[src/rtl/uart_tx_frame_engine.sv]
// uart_tx_frame_engine: UART transmitter, start + DATA_WIDTH data (LSB first)
// + optional parity + 1/2 stop bits, CLKS_PER_BIT clocks per bit.
// Ports: clk, rst (async, active high), p_data/data_valid/ready handshake,
// parity_enable, parity_type (0 even, 1 odd), stop_bits (0 one, 1 two),
// tx_out (serial line, idles high), busy.
// Optional input FIFO of FIFO_DEPTH entries: define UART_TX_FIFO_EN.
module uart_tx_frame_engine #(
  parameter int DATA_WIDTH   = 8,
  parameter int CLKS_PER_BIT = 16,
  parameter int FIFO_DEPTH   = 4
) (
  input  logic                  clk,
  input  logic                  rst,
  input  logic [DATA_WIDTH-1:0] p_data,
  input  logic                  data_valid,
  output logic                  ready,
  input  logic                  parity_enable,
  input  logic                  parity_type,
  input  logic                  stop_bits,
  output logic                  tx_out,
  output logic                  busy
);

  localparam int CW = (CLKS_PER_BIT > 1) ?
    $clog2(CLKS_PER_BIT) : 1;
  localparam int BW = $clog2(DATA_WIDTH);
  localparam int EW = DATA_WIDTH + 3;

  localparam logic [CW-1:0] BAUD_LAST =
    CW'(CLKS_PER_BIT - 1);
  localparam logic [CW-1:0] BAUD_ONE = CW'(1);
  localparam logic [BW-1:0] BIT_LAST =
    BW'(DATA_WIDTH - 1);
  localparam logic [BW-1:0] BIT_ONE = BW'(1);

  if (DATA_WIDTH < 5 || DATA_WIDTH > 9 ||
      CLKS_PER_BIT < 1 || FIFO_DEPTH < 2 ||
      (FIFO_DEPTH & (FIFO_DEPTH - 1)) != 0)
  begin : g_bad_param
    $error("uart_tx_frame_engine: illegal parameter");
  end

  typedef enum logic [2:0] {
    S_IDLE,
    S_START,
    S_DATA,
    S_PARITY,
    S_STOP
  } state_t;

  state_t state_q, state_d;

  logic [CW-1:0]         baud_q, baud_d;
  logic [BW-1:0]         bit_q, bit_d;
  logic [DATA_WIDTH-1:0] data_q, data_d;
  logic                  pen_q, pen_d;
  logic                  par_q, par_d;
  logic                  stop2_q, stop2_d;
  logic                  tx_q, tx_d;
  logic                  busy_q, busy_d;
  logic                  ptype_w;

  logic          baud_wrap;
  logic          last_cycle;
  logic          take;
  logic          src_valid;
  logic [EW-1:0] src_word;

  assign baud_wrap = (baud_q == BAUD_LAST);

  // In STOP, bit_q counts stop bits: 0 first, 1 second.
  assign last_cycle = (state_q == S_STOP) &&
                      baud_wrap &&
                      (!stop2_q || bit_q == BIT_ONE);

  // A new frame starts from IDLE or directly on the edge
  // that ends the final stop bit (no idle gap).
  assign take = src_valid &&
                ((state_q == S_IDLE) || last_cycle);

`ifdef UART_TX_FIFO_EN
  localparam int AW = $clog2(FIFO_DEPTH);
  localparam logic [AW-1:0] PTR_ONE = AW'(1);
  localparam logic [AW:0]   CNT_ONE = (AW+1)'(1);
  localparam logic [AW:0]   CNT_FULL =
    (AW+1)'(FIFO_DEPTH);

  logic [EW-1:0] mem_q [FIFO_DEPTH];
  logic [AW-1:0] wr_q, wr_d;
  logic [AW-1:0] rd_q, rd_d;
  logic [AW:0]   cnt_q, cnt_d;
  logic          full;
  logic          push;

  // Full is judged on the registered count, so a push to a
  // full FIFO is refused even when a pop shares the edge.
  assign full      = (cnt_q == CNT_FULL);
  assign push      = data_valid && !full;
  assign ready     = !full;
  assign src_valid = (cnt_q != '0);
  assign src_word  = mem_q[rd_q];

  always_comb begin
    wr_d  = wr_q;
    rd_d  = rd_q;
    cnt_d = cnt_q;
    if (push) wr_d = wr_q + PTR_ONE;
    if (take) rd_d = rd_q + PTR_ONE;
    unique case ({push, take})
      2'b10:   cnt_d = cnt_q + CNT_ONE;
      2'b01:   cnt_d = cnt_q - CNT_ONE;
      default: cnt_d = cnt_q;
    endcase
  end

  always_ff @(posedge clk) begin
    if (push) begin
      mem_q[wr_q] <= {stop_bits, parity_type,
                      parity_enable, p_data};
    end
  end

  always_ff @(posedge clk or posedge rst) begin
    if (rst) begin
      wr_q  <= '0;
      rd_q  <= '0;
      cnt_q <= '0;
    end else begin
      wr_q  <= wr_d;
      rd_q  <= rd_d;
      cnt_q <= cnt_d;
    end
  end
`else
  assign src_valid = data_valid;
  assign src_word  = {stop_bits, parity_type,
                      parity_enable, p_data};
  assign ready     = (state_q == S_IDLE) || last_cycle;
`endif

  always_comb begin
    state_d = state_q;
    baud_d  = baud_q;
    bit_d   = bit_q;
    data_d  = data_q;
    pen_d   = pen_q;
    par_d   = par_q;
    stop2_d = stop2_q;
    ptype_w = 1'b0;

    if (state_q != S_IDLE) begin
      baud_d = baud_wrap ? '0 : baud_q + BAUD_ONE;
    end

    unique case (state_q)
      S_IDLE: begin
        state_d = S_IDLE;
      end
      S_START: begin
        if (baud_wrap) begin
          state_d = S_DATA;
          bit_d   = '0;
        end
      end
      S_DATA: begin
        if (baud_wrap) begin
          if (bit_q == BIT_LAST) begin
            state_d = pen_q ? S_PARITY : S_STOP;
            bit_d   = '0;
          end else begin
            bit_d  = bit_q + BIT_ONE;
            data_d = data_q >> 1;
          end
        end
      end
      S_PARITY: begin
        if (baud_wrap) begin
          state_d = S_STOP;
          bit_d   = '0;
        end
      end
      S_STOP: begin
        if (last_cycle) begin
          state_d = S_IDLE;
          bit_d   = '0;
        end else if (baud_wrap) begin
          bit_d = BIT_ONE;
        end
      end
      default: begin
        state_d = S_IDLE;
      end
    endcase

    // Frame controls are latched here and held for the
    // whole frame regardless of the input pins.
    if (take) begin
      state_d = S_START;
      baud_d  = '0;
      bit_d   = '0;
      {stop2_d, ptype_w, pen_d, data_d} = src_word;
      par_d   = (^data_d) ^ ptype_w;
    end
  end

  // Line level follows the next state so tx_out is a flop
  // that changes on the same edge as the state.
  always_comb begin
    tx_d = 1'b1;
    unique case (state_d)
      S_START:  tx_d = 1'b0;
      S_DATA:   tx_d = data_d[0];
      S_PARITY: tx_d = par_d;
      default:  tx_d = 1'b1;
    endcase
`ifdef UART_TX_FIFO_EN
    busy_d = (state_d != S_IDLE) || (cnt_d != '0);
`else
    busy_d = (state_d != S_IDLE);
`endif
  end

  always_ff @(posedge clk or posedge rst) begin
    if (rst) begin
      state_q <= S_IDLE;
      baud_q  <= '0;
      bit_q   <= '0;
      data_q  <= '0;
      pen_q   <= 1'b0;
      par_q   <= 1'b0;
      stop2_q <= 1'b0;
      tx_q    <= 1'b1;
      busy_q  <= 1'b0;
    end else begin
      state_q <= state_d;
      baud_q  <= baud_d;
      bit_q   <= bit_d;
      data_q  <= data_d;
      pen_q   <= pen_d;
      par_q   <= par_d;
      stop2_q <= stop2_d;
      tx_q    <= tx_d;
      busy_q  <= busy_d;
    end
  end

  assign tx_out = tx_q;
  assign busy   = busy_q;

endmodule

[config.mk]
export PLATFORM = asap7
export DESIGN_NAME = uart_tx_frame_engine
export DESIGN_NICKNAME = d
export VERILOG_FILES = /design/src/rtl/uart_tx_frame_engine.sv
export SDC_FILE = /design/constraint.sdc
export NUM_CORES = 1
export LEC_CHECK = 0
export BUFFER_PORTS_ARGS = -buffer_cell BUFx2_ASAP7_75t_R
export CORE_MARGIN = 2
export CORE_UTILIZATION = 35
export CORNER = BC
export CTS_CLUSTER_SIZE = 8
export DETAILED_ROUTE_END_ITERATION = 8
export GPL_ROUTABILITY_DRIVEN = 0
export GPL_TIMING_DRIVEN = 1
export PLACE_DENSITY = 0.64
export SYNTH_ARGS = -nofsm -noshare
export SYNTH_HDL_FRONTEND = slang
export SYNTH_SLANG_ARGS = --single-unit
[constraint.sdc]
# times in ps, capacitances in fF
create_clock -name clk -period 239 [get_ports clk]
set_input_delay 71.7 -clock clk [delete_from_list [all_inputs] [get_ports clk]]
set_output_delay 71.7 -clock clk [all_outputs]
set_load 2 [all_outputs]
# --- Yosys cells after proc, flatten, opt, wreduce, memory -nomap -nowiden ---
# Cells that the tools add are included.
op_classes:
  add_sub_neg: 2
  mul: 0
  div_mod_pow: 0
  n_lt_le_gt_ge: 0
  eq_ne: 14
  shifts: 0
  mux: 24
  bitwise_logic: 1
  reduce_logical: 17
op_table:
  columns: ["operator", "n"]
  rows:
  - ["$mux W3", 13]
  - ["$mux W8", 4]
  - ["$eq A3 B2 Y1 const B", 4]
  - ["$mux W4", 3]
  - ["$pmux W3 S4", 1]
  - ["$eq A3 B1 Y1 const B", 3]
  - ["$pmux W3 S3", 1]
  - ["$reduce_xor A8 Y1", 1]
  - ["$eq A3 B3 Y1 const B", 2]
  - ["$reduce_bool A2 Y1", 3]
  - ["$reduce_bool A3 Y1", 2]
  - ["$add A4 B1 Y4 const B", 1]
  - ["$eq A4 B4 Y1 const B", 1]
  - ["$ne A4 B4 Y1 const B", 1]
  - ["$reduce_and A4 Y1", 1]
  - ["$reduce_bool A4 Y1", 1]
  - ["$add A3 B1 Y3 const B", 1]
  - ["$logic_and A1 B1 Y1", 3]
  - ["$logic_not A3 Y1", 1]
  - ["$ne A3 B1 Y1 const B", 1]
  - ["$ne A3 B3 Y1 const B", 1]
  - ["$pmux W1 S3", 1]
  - ["$reduce_and A3 Y1", 1]
  - ["$logic_or A1 B1 Y1", 2]
  - ["5 further kinds", 5]
word_totals:
  ff_bits: 23
  latchBits: 0
  ram_bits: 0
  romBits: 0
  word_cells: 68
  mem_count: 0

# --- Longest topological paths before layout ---
# Gate-level depths: netlist (run 1).
depth:
  depth_word: 8
  mapped_depth: 8
  mapped_depth_nobuf: 6

# --- Worst setup path after synthesis (run 1) ---
# OpenSTA, ideal clock, no wires.
synth_timing:
  path_type: "register to output"
  startpoint: "register baud_q[0]"
  endpoint: "output port ready"
  arrival_ps: 149.0
  t_required_ps: 167.3
  slack_ps: 18.4
  path_stages_with_launch: 5
  path_buffers: 0
  path_cell_list: "DFFASRHQNx1 > OR4x2 > NAND2x1 > AND2x2 > AND3x1"
synth_via:
  elab_chain_cells: 4
synth_rtl:
  columns: ["element", "line", "rtl"]
  rows:
  - ["from (decl)", "53", "logic [CW-1:0] baud_q, baud_d;"]
  - ["from (signal assigned)", "236", "baud_q <= baud_d;"]
  - ["$eq A4 B4 Y1", "69", "assign baud_wrap = (baud_q == BAUD_LAST);"]
  - ["$logic_and A1 B1 Y1", "72", "assign last_cycle = (state_q == S_STOP) &&"]
  - ["$logic_and A1 B1 Y1", "73", "baud_wrap &&"]
  - ["$logic_or A1 B1 Y1", "138", "assign ready = (state_q == S_IDLE) || last_cycle;"]
  - ["to (decl)", "16", "output logic ready,"]
# No other way between the ends.

# --- Final worst setup path (run 1) ---
# Same ends and word-level chain as after synthesis.

==> impl_metrics.tcl, run 1 <==
set metrics [dict create \
    outcome "finished with violations" \
    failed_checks "setup timing" \
    floorplan.die_area_um2 135 \
    maxCapViolations 0 \
    timing.final.max_slew_violations 0 \
    min_period_ps 251 \
    drtIter0Drc 52 \
    post_synth_main_area_contributors "DFFASRHQNx1 (43%), XNOR2x2 (5.5%), NAND2x1 (4.7%)" \
    yosysSeqAreaShare 0.430 \
    first_global_vias 1353 \
    grt_pass1_wl_um 608 \
    max_freq_ghz 3.99 \
    syn-mean-instance-area_um2 0.140 \
    clock-skew-final_ps 3.42 \
    maximum_ir_drop_on_the_vdd_rail_mv 2.37 \
    floorplan.initialDensity 0.370 \
    avgRoutedWirePerCell_um 1.47 \
    tightestPinTransition_ps 74.5 \
    syn_inst 145 \
    io_buffer_count 16 \
    finalCritPeriodShare 1.05 \
    cts_buffer_depth 2 \
    hpwl_um 275 \
    cp-start-kind "register" \
    cts_made_buffers 3 \
    final.hold.worst_slack_ps 45.9 \
    timing.final.hold_violations 0 \
    power-per-cell-area_nw_per_um2 7460 \
    die-width_um 11.6 \
    grt.overflow.total 0 \
    drt-total-wl_um 365 \
    required_ps 167 \
    worst_skew_pair.late_latency_ps 36 \
    yosys.area.top_type "DFFASRHQNx1" \
    synth_top_cell_area_share 0.430 \
    grt_max_degree 15 \
    static-leakage-power_uw 0.0147 \
    rsz0062_at_grt "true" \
    route.antenna.remaining_nets 0 \
    cts_root_buffer "BUFx2" \
    timing.max_slew.rel_slack 0.767 \
    floorplan.rows 27 \
    fin_nets 209 \
    yosys.cell_types.count 28 \
    crit_type "register to output port" \
    yosys_register_bits 23 \
    critical_path_peak_fanout 2 \
    syn_area_um2 20.3 \
    synth_warnings 1 \
    drt-vias-per-instance 5.67 \
    cts.reportedPaths.clkPinSlew_ps 29 \
    cts.htree.levels 1 \
    core_um2 54.7 \
    top_level_ports 17 \
    setup-tns-final_ps -11.5 \
    layout_common_cells "DFFASRHQNx1 (23), TIEHIx1 (23), INVx1 (21)" \
    timing.reg2reg.worst_path_depth 7 \
    post_route_cells_drive_above_1_share 0.356 \
    num_vias 1406 \
    grt_usage 0.0336 \
    fin_ws_ps -11.5 \
    fillers 305 \
    cp_data_arrival_time_ps 179 \
    detailedRoute.firstPassIterationCount 4 \
    remaining_drc_errors 0 \
    dieHeight_um 11.6 \
    num_antenna_cells 0 \
    layout-area-overhead-vs-synth_pct 23.8 \
    cts_tree "built" \
    hold_crit_class "input port to async pin" \
    clkSinkCount 23 \
    sort_of_element_at_the_end_of_the_critical_path "output port" \
    setup_violations 1 \
]
metrics by stage:
stage	cell area, µm²	cells	setup slack (ps)	utilization	total power (µW)
floorplan	21.2	167	18.3	-	116
global placement	24.2	239	17.7	0.443	124
detailed placement	24.2	239	17.1	0.443	124
CTS	25.1	248	-12.8	0.459	190
global route	25.1	248	-18.3	0.459	195
finish	25.1	248	-11.5	0.459	187
worst max-delay path, cell delays in order, from the launching register on:
cell	delay [ps]
DFFASRHQNx1	48
OR4x2	37
NAND2x2	10
AND2x4	15
AND3x1	18
BUFx3	14
power breakdown:
| group | leakage, µW | total (µW) | switching (µW) | internal, µW |
|---|---|---|---|---|
| Clock | 0.000174 | 66.2 | 43.7 | 22.5 |
| Combinational | 0.0120 | 31.1 | 13.6 | 17.4 |
| Sequential | 0.00249 | 90.0 | 0 | 90.0 |
| Total | 0.0147 | 187 | 57.3 | 130 |
what timing repair did:
action                                  CTS  global route
resized for setup                         3             0
endpoints found under the setup margin    1             1
setup buffers                             5             0
gates cloned                              0             0
pin swaps                                 3             2
hold buffers                              0             0
final cells by class:
class | instances | area, µm² | share of cell area
clock buffer | 4 | 0.292 | 0.0116
inverter | 21 | 0.919 | 0.0366
multi-input combinational | 93 | 10.2 | 0.406
sequential | 23 | 8.72 | 0.347
tap | 54 | 1.57 | 0.0628
tie | 23 | 1.01 | 0.0401
timing repair buffer | 30 | 2.41 | 0.0959
per-layer routing:
layer / GRT usage / wire, µm / vias up / part of all wire
M1: - / - / 560 / -
M2: 0.0768 / 150 / 766 / 0.41
M3: 0.0613 / 165 / 69 / 0.45
M4: 0.0153 / 36 / 11 / 0.099
M5: 0.0115 / 12 / 0 / 0.033
M6: 0 / 0 / 0 / 0
M7: 0 / 0 / - / 0
worst paths after layout:
check | from | end | slack (ps)
setup / recovery | baud_q[0] | ready | -12
min in group clk | stop_bits | stop2_q | 47
hold / removal | rst | baud_q[2] | 46
max in group asynchronous | rst | tx_out | 129
setup reg to reg | baud_q[0] | tx_out | 16
hold reg to reg | data_q[1] | data_q[1] | 53
cell usage after synthesis, drive strengths merged:
master / count
XOR2: 2
OR3: 4
NOR3: 1
AO21: 7
AO221: 6
NAND2: 11
OA22: 1
OA211: 4
OR4: 4
AOI21: 1
AND3: 9
BUF: 7
AND2: 6
AO31: 1
OAI21: 4
NAND3: 1
NOR2: 10
OA21: 7
OAI22: 1
OR2: 4
OR5: 1
DFFASRHQN: 23
XNOR2: 7
AO32: 1
INV: 21
TIEHI: 1
state kept, by name, indices dropped and copies added, names as in the netlist, 3 cells and up:
register  count
baud_q        4
bit_q         3
data_q        8
state_q       3
cell families after synthesis:
| kind of cell | Yosys count | synth area share |
|---|---|---|
| AND/OR/NAND/NOR | 51 | 0.233 |
| AO/OA/AOI/OAI | 33 | 0.192 |
| buffers and inverters | 28 | 0.0712 |
| flip-flops | 23 | 0.430 |
| XOR/XNOR | 9 | 0.0712 |
| other | 1 | 0.00216 |
Power figures use the tool's default switching activity.
==> inputs of run 2 (changes only) <==
--- a/config.mk
+++ b/config.mk
@@ -13,7 +13,7 @@
 export DETAILED_ROUTE_END_ITERATION = 8
 export GPL_ROUTABILITY_DRIVEN = 0
 export GPL_TIMING_DRIVEN = 1
-export PLACE_DENSITY = 0.64
+export PLACE_DENSITY = 0.66
 export SYNTH_ARGS = -nofsm -noshare
 export SYNTH_HDL_FRONTEND = slang
 export SYNTH_SLANG_ARGS = --single-unit
==> constraint.sdc (replaced) <==
# times in ps, capacitances in fF
create_clock -name clk -period 221 [get_ports clk]
set_input_delay 66.3 -clock clk [delete_from_list [all_inputs] [get_ports clk]]
set_output_delay 66.3 -clock clk [all_outputs]
set_load 2 [all_outputs]
==> impl_metrics.tcl, run 2 (synthesis results as in run 1) <==
set metrics [dict create \
    core_um2 54.7 \
    grt_pass1_wl_um 629 \
    grt.overflow.total 0 \
    cts_hold_repair.buffers 0 \
    clkSinkCount 23 \
    largestRegisters "data_q x8, baud_q x4" \
    placedInstanceArea_um2 25.0 \
    route.antenna.remaining_nets 0 \
    switching_share 0.277 \
    timing.final.max_slew_violations 0 \
    drtIter0Drc 30 \
    largest-register "data_q" \
    drt-vias-per-instance 5.64 \
    tightestPinTransition_ps 72.2 \
    drt-total-wl_um 362 \
    setup-tns-final_ps -28.4 \
    dieHeight_um 11.6 \
    sort_of_element_at_the_end_of_the_critical_path "output port" \
    remaining_drc_errors 0 \
    first_global_vias 1415 \
    largest_reg_flops 8 \
    outcome "finished with violations" \
    cts_root_buffer "BUFx2" \
    floorplan.rows 27 \
    fin_nets 214 \
    pwr-share-comb 0.146 \
    fin_ws_ps -28.4 \
    top_level_ports 17 \
    p_seq_frac 0.425 \
    num_vias 1428 \
    cp_data_arrival_time_ps 183 \
    layout_common_cells "DFFASRHQNx1 (23), TIEHIx1 (23), INVx1 (21)" \
    power-per-cell-area_nw_per_um2 8930 \
    maxCapViolations 0 \
    hold_crit_class "input port to async pin" \
    finish.instance_area_um2 25.6 \
    rsz0062_at_grt "true" \
    die-width_um 11.6 \
    floorplan.die_area_um2 135 \
    finalCritPeriodShare 1.13 \
    grt_max_degree 14 \
    timing.final.hold_violations 0 \
    critical_path_peak_fanout 4 \
    cts_buffer_depth 2 \
    crit_type "register to output port" \
    cts.htree.levels 1 \
    failed_checks "setup timing" \
    hpwl_um 295 \
    cts_tree "built" \
    clock_power_share 0.429 \
    max_freq_ghz 4.01 \
    setup_violations 1 \
    static-leakage-power_uw 0.0155 \
    layout-area-overhead-vs-synth_pct 26.5 \
    worst_skew_pair.late_latency_ps 36 \
    timing.max_slew.rel_slack 0.774 \
    clock-skew-final_ps 3.13 \
    post_route_cells_drive_above_1_share 0.367 \
    fin_total_pwr_uw 229 \
    cts_made_buffers 3 \
    cts.reportedPaths.clkPinSlew_ps 29 \
    maximum_ir_drop_on_the_vdd_rail_mv 2.33 \
    power.internal_uw 165 \
    power.net_switching_uw 63.3 \
    io_buffer_count 16 \
    detailedRoute.firstPassIterationCount 4 \
    grt_usage 0.0348 \
    cp-start-kind "register" \
    required_ps 155 \
    avgRoutedWirePerCell_um 1.43 \
    floorplan.initialDensity 0.370 \
    num_antenna_cells 0 \
    min_period_ps 249 \
]
==> run 2: cell types whose count changed in the layout (fill, tap and decap cells not counted) <==
| cell | change |
|---|---|
| AND2x4 | -1 |
| NAND2x1 | +1 |
| BUFx3 | +4 |
| BUFx12 | +1 |
| NAND2x2 | -1 |
| BUFx6f | +1 |
| AND2x2 | +1 |
| BUFx2 | -1 |
==> run 2: final timing paths <==
check,startpoint,endpoint,slack (ps),cells past startpoint
min reg2reg,data_q[1],data_q[1],52,2
max in group asynchronous,rst,bit_q[2],129,3
max reg2reg,bit_q[1],data_q[4],12,6
min,rst,data_q[6],40,2
min in group clk,p_data[7],data_q[7],41,2
max,baud_q[2],ready,-28,5
==> run 2: cell type report <==
cell class                      count  area [µm²]
Clock buffer                        4       0.452
Fill cell                         302        29.1
Inverter                           21       0.919
Multi-Input combinational cell     93        10.1
Sequential cell                    23        8.72
Tap cell                           54        1.57
Tie cell                           23        1.01
Timing Repair Buffer               35        2.90
==> run 2: power by group through the flow <==
stage	Clock, µW	Combinational, µW	Sequential (µW)
2_1_floorplan	0	25.1	101
3_3_place_gp	0	33.3	101
3_5_place_dp	0	33.5	101
4_1_cts	101	33.5	97.4
5_1_grt	105	35.2	97.4
6_report	98.1	33.3	97.3
==> run 2: routing by layer <==
metal | vias up | GRT usage | wire [µm]
M7 | - | 0 | 0
M6 | 0 | 0 | 0
M5 | 0 | 0.0112 | 14
M4 | 10 | 0.0156 | 33
M3 | 69 | 0.0651 | 165
M2 | 779 | 0.0783 | 149
M1 | 570 | - | -
==> run 2: repair_timing <==
action	in CTS	in global routing
setup buffers	2	0
setup endpoints to repair	1	1
gates resized for setup	1	0
pin swaps	3	2
==> run 2: worst max-delay path: stages, from the launching register on <==
cell and delay (ps):
DFFASRHQNx1 48, OR4x2 38, NAND2x1 12, AND2x2 17, AND3x1 18, BUFx3 14
==> run 2: per-stage QoR <==
step                      hold WS (ps)  utilization  cells  setup WS (ps)
after CTS                         40.0        0.468    253          -32.3
after floorplan                   48.1            -    167           5.75
after global placement            52.2        0.457    247           5.82
after detailed placement          51.4        0.457    247           4.93
after global routing              38.6        0.468    253          -36.2
final                             39.9        0.468    253          -28.4
==> inputs of run 3 (changes only) <==
--- a/config.mk
+++ b/config.mk
@@ -13,6 +13,7 @@
 export DETAILED_ROUTE_END_ITERATION = 8
 export GPL_ROUTABILITY_DRIVEN = 0
 export GPL_TIMING_DRIVEN = 1
+export HOLD_SLACK_MARGIN = 12.0
 export PLACE_DENSITY = 0.66
 export SYNTH_ARGS = -nofsm -noshare
 export SYNTH_HDL_FRONTEND = slang
==> constraint.sdc (replaced) <==
# times in ps, capacitances in fF
create_clock -name clk -period 221 [get_ports clk]
set_input_delay 44.2 -clock clk [delete_from_list [all_inputs] [get_ports clk]]
set_output_delay 44.2 -clock clk [all_outputs]
set_load 2 [all_outputs]
==> impl_metrics.tcl, run 3 (synthesis results as in run 1) <==
set metrics [dict create \
    avgRoutedWirePerCell_um 1.46 \
    sort_of_element_at_the_end_of_the_critical_path "output port" \
    drtIter0Drc 46 \
    cp_data_arrival_time_ps 180 \
    post-route-util 0.466 \
    layout-area-overhead-vs-synth_pct 25.8 \
    clkSinkCount 23 \
    max_freq_ghz 4.47 \
    maxCapViolations 0 \
    largest_reg_flops 8 \
    maximum_ir_drop_on_the_vdd_rail_mv 2.26 \
    largestRegisters "data_q x8, baud_q x4" \
    post_route_cells_drive_above_1_share 0.362 \
    route.antenna.remaining_nets 0 \
    floorplan.die_area_um2 135 \
    failed_checks "setup timing" \
    cts_made_buffers 3 \
    drt-vias-per-instance 5.88 \
    critical_path_peak_fanout 3 \
    rsz0062_at_grt "true" \
    worstPathCellList "OR4x2, NAND2x2, AND2x4, AND3x1, BUFx3" \
    fin_nets 211 \
    num_vias 1470 \
    static-leakage-power_uw 0.0152 \
    num_antenna_cells 0 \
    cpMaxStageDelayCell "DFFASRHQNx1" \
    io_buffer_count 16 \
    cts_hold_repair.buffers 0 \
    dr.max_layer_used "M5" \
    floorplan.initialDensity 0.370 \
    outcome "finished with violations" \
    top_level_ports 17 \
    cts.reportedPaths.clkPinSlew_ps 29 \
    remaining_drc_errors 0 \
    grt_pass1_wl_um 603 \
    timing.final.hold_violations 0 \
    largest-register "data_q" \
    finalCritPeriodShare 1.01 \
    cts.htree.levels 1 \
    fillers 300 \
    layout_common_cells "DFFASRHQNx1 (23), TIEHIx1 (23), INVx1 (21)" \
    regToRegSetupSlack_ps 6 \
    grt_max_degree 16 \
    setup_violations 1 \
    grt_usage 0.0331 \
    core_um2 54.7 \
    timing.final.max_slew_violations 0 \
    m3_wire_length_um 172 \
    tightestPinTransition_ps 99.3 \
    crit_type "register to output port" \
    dp_slack_ps 13.6 \
    wl_m2_um 149 \
    dieHeight_um 11.6 \
    hpwl_um 280 \
    cts_tree "built" \
    cell_family_contributing_the_most_delay_on_the_critical_path "simple AND/OR/NAND/NOR gates" \
    m4_length_um 30 \
    fin_ws_ps -2.89 \
    hold_crit_class "input port to register" \
    grt.overflow.total 0 \
    min_period_ps 224 \
    floorplan.rows 27 \
    timing.max_slew.rel_slack 0.690 \
    die-width_um 11.6 \
    critical-path-max-stage-delay_ps 50 \
    drt-total-wl_um 365 \
    cp-start-kind "register" \
    required_ps 177 \
    cts_root_buffer "BUFx2" \
    worst_skew_pair.late_latency_ps 36 \
    cts_buffer_depth 2 \
    detailedRoute.firstPassIterationCount 4 \
    cp_num_buf_inv 1 \
    power-per-cell-area_nw_per_um2 8970 \
    first_global_vias 1302 \
    clock-skew-final_ps 3.23 \
]
==> run 3: area by class of cell <==
type,count,area (µm²),share of cell area
tap,54,1.57,0.0618
timing repair buffer,32,2.64,0.104
clock buffer,4,0.452,0.0177
multi-input combinational,93,10.2,0.399
inverter,21,0.919,0.0360
tie,23,1.01,0.0395
sequential,23,8.72,0.342
==> run 3: repair_timing <==
action                                 CTS  global route
setup endpoints to repair                1             3
pin swaps                                3             2
endpoints found under the hold margin    0             0
resized for setup                        3             0
setup buffers                            6             2
==> run 3: worst paths after layout <==
check                                from   endpoint  cells after the start
worst min-delay path            stop_bits    stop2_q                      2
worst min register to register  data_q[1]  data_q[1]                      2
worst max register to register  baud_q[3]     tx_out                      6
min in group asynchronous             rst  data_q[4]                      2
max in group asynchronous             rst   bit_q[1]                      3
worst max-delay path            baud_q[3]      ready                      5
==> run 3: report_power, final <==
part,internal [µW],switching (µW),leakage (µW)
clock,49.3,48.5,0.000359
sequential,97.3,0,0.00249
combinational,18.8,14.6,0.0124
==> run 3: through the flow <==
stage	total power, µW	setup TNS (ps)	instance area (µm²)	hold WS (ps)	std cells
final	229	-2.89	25.5	19.3	250
after detailed placement	134	0	24.2	51.3	238
after global routing	236	-12.9	25.5	17.9	250
after floorplan	126	0	21.2	47.1	167
after global placement	134	0	24.2	51.0	238
after CTS	231	-8.61	25.3	19.0	248
==> run 3: per-layer routing <==
layer  GRT usage  vias to the layer above
M5       0.00874                        0
M7             0                        -
M4        0.0126                       10
M6             0                        0
M1             -                      564
M3        0.0635                       75
M2        0.0760                      821
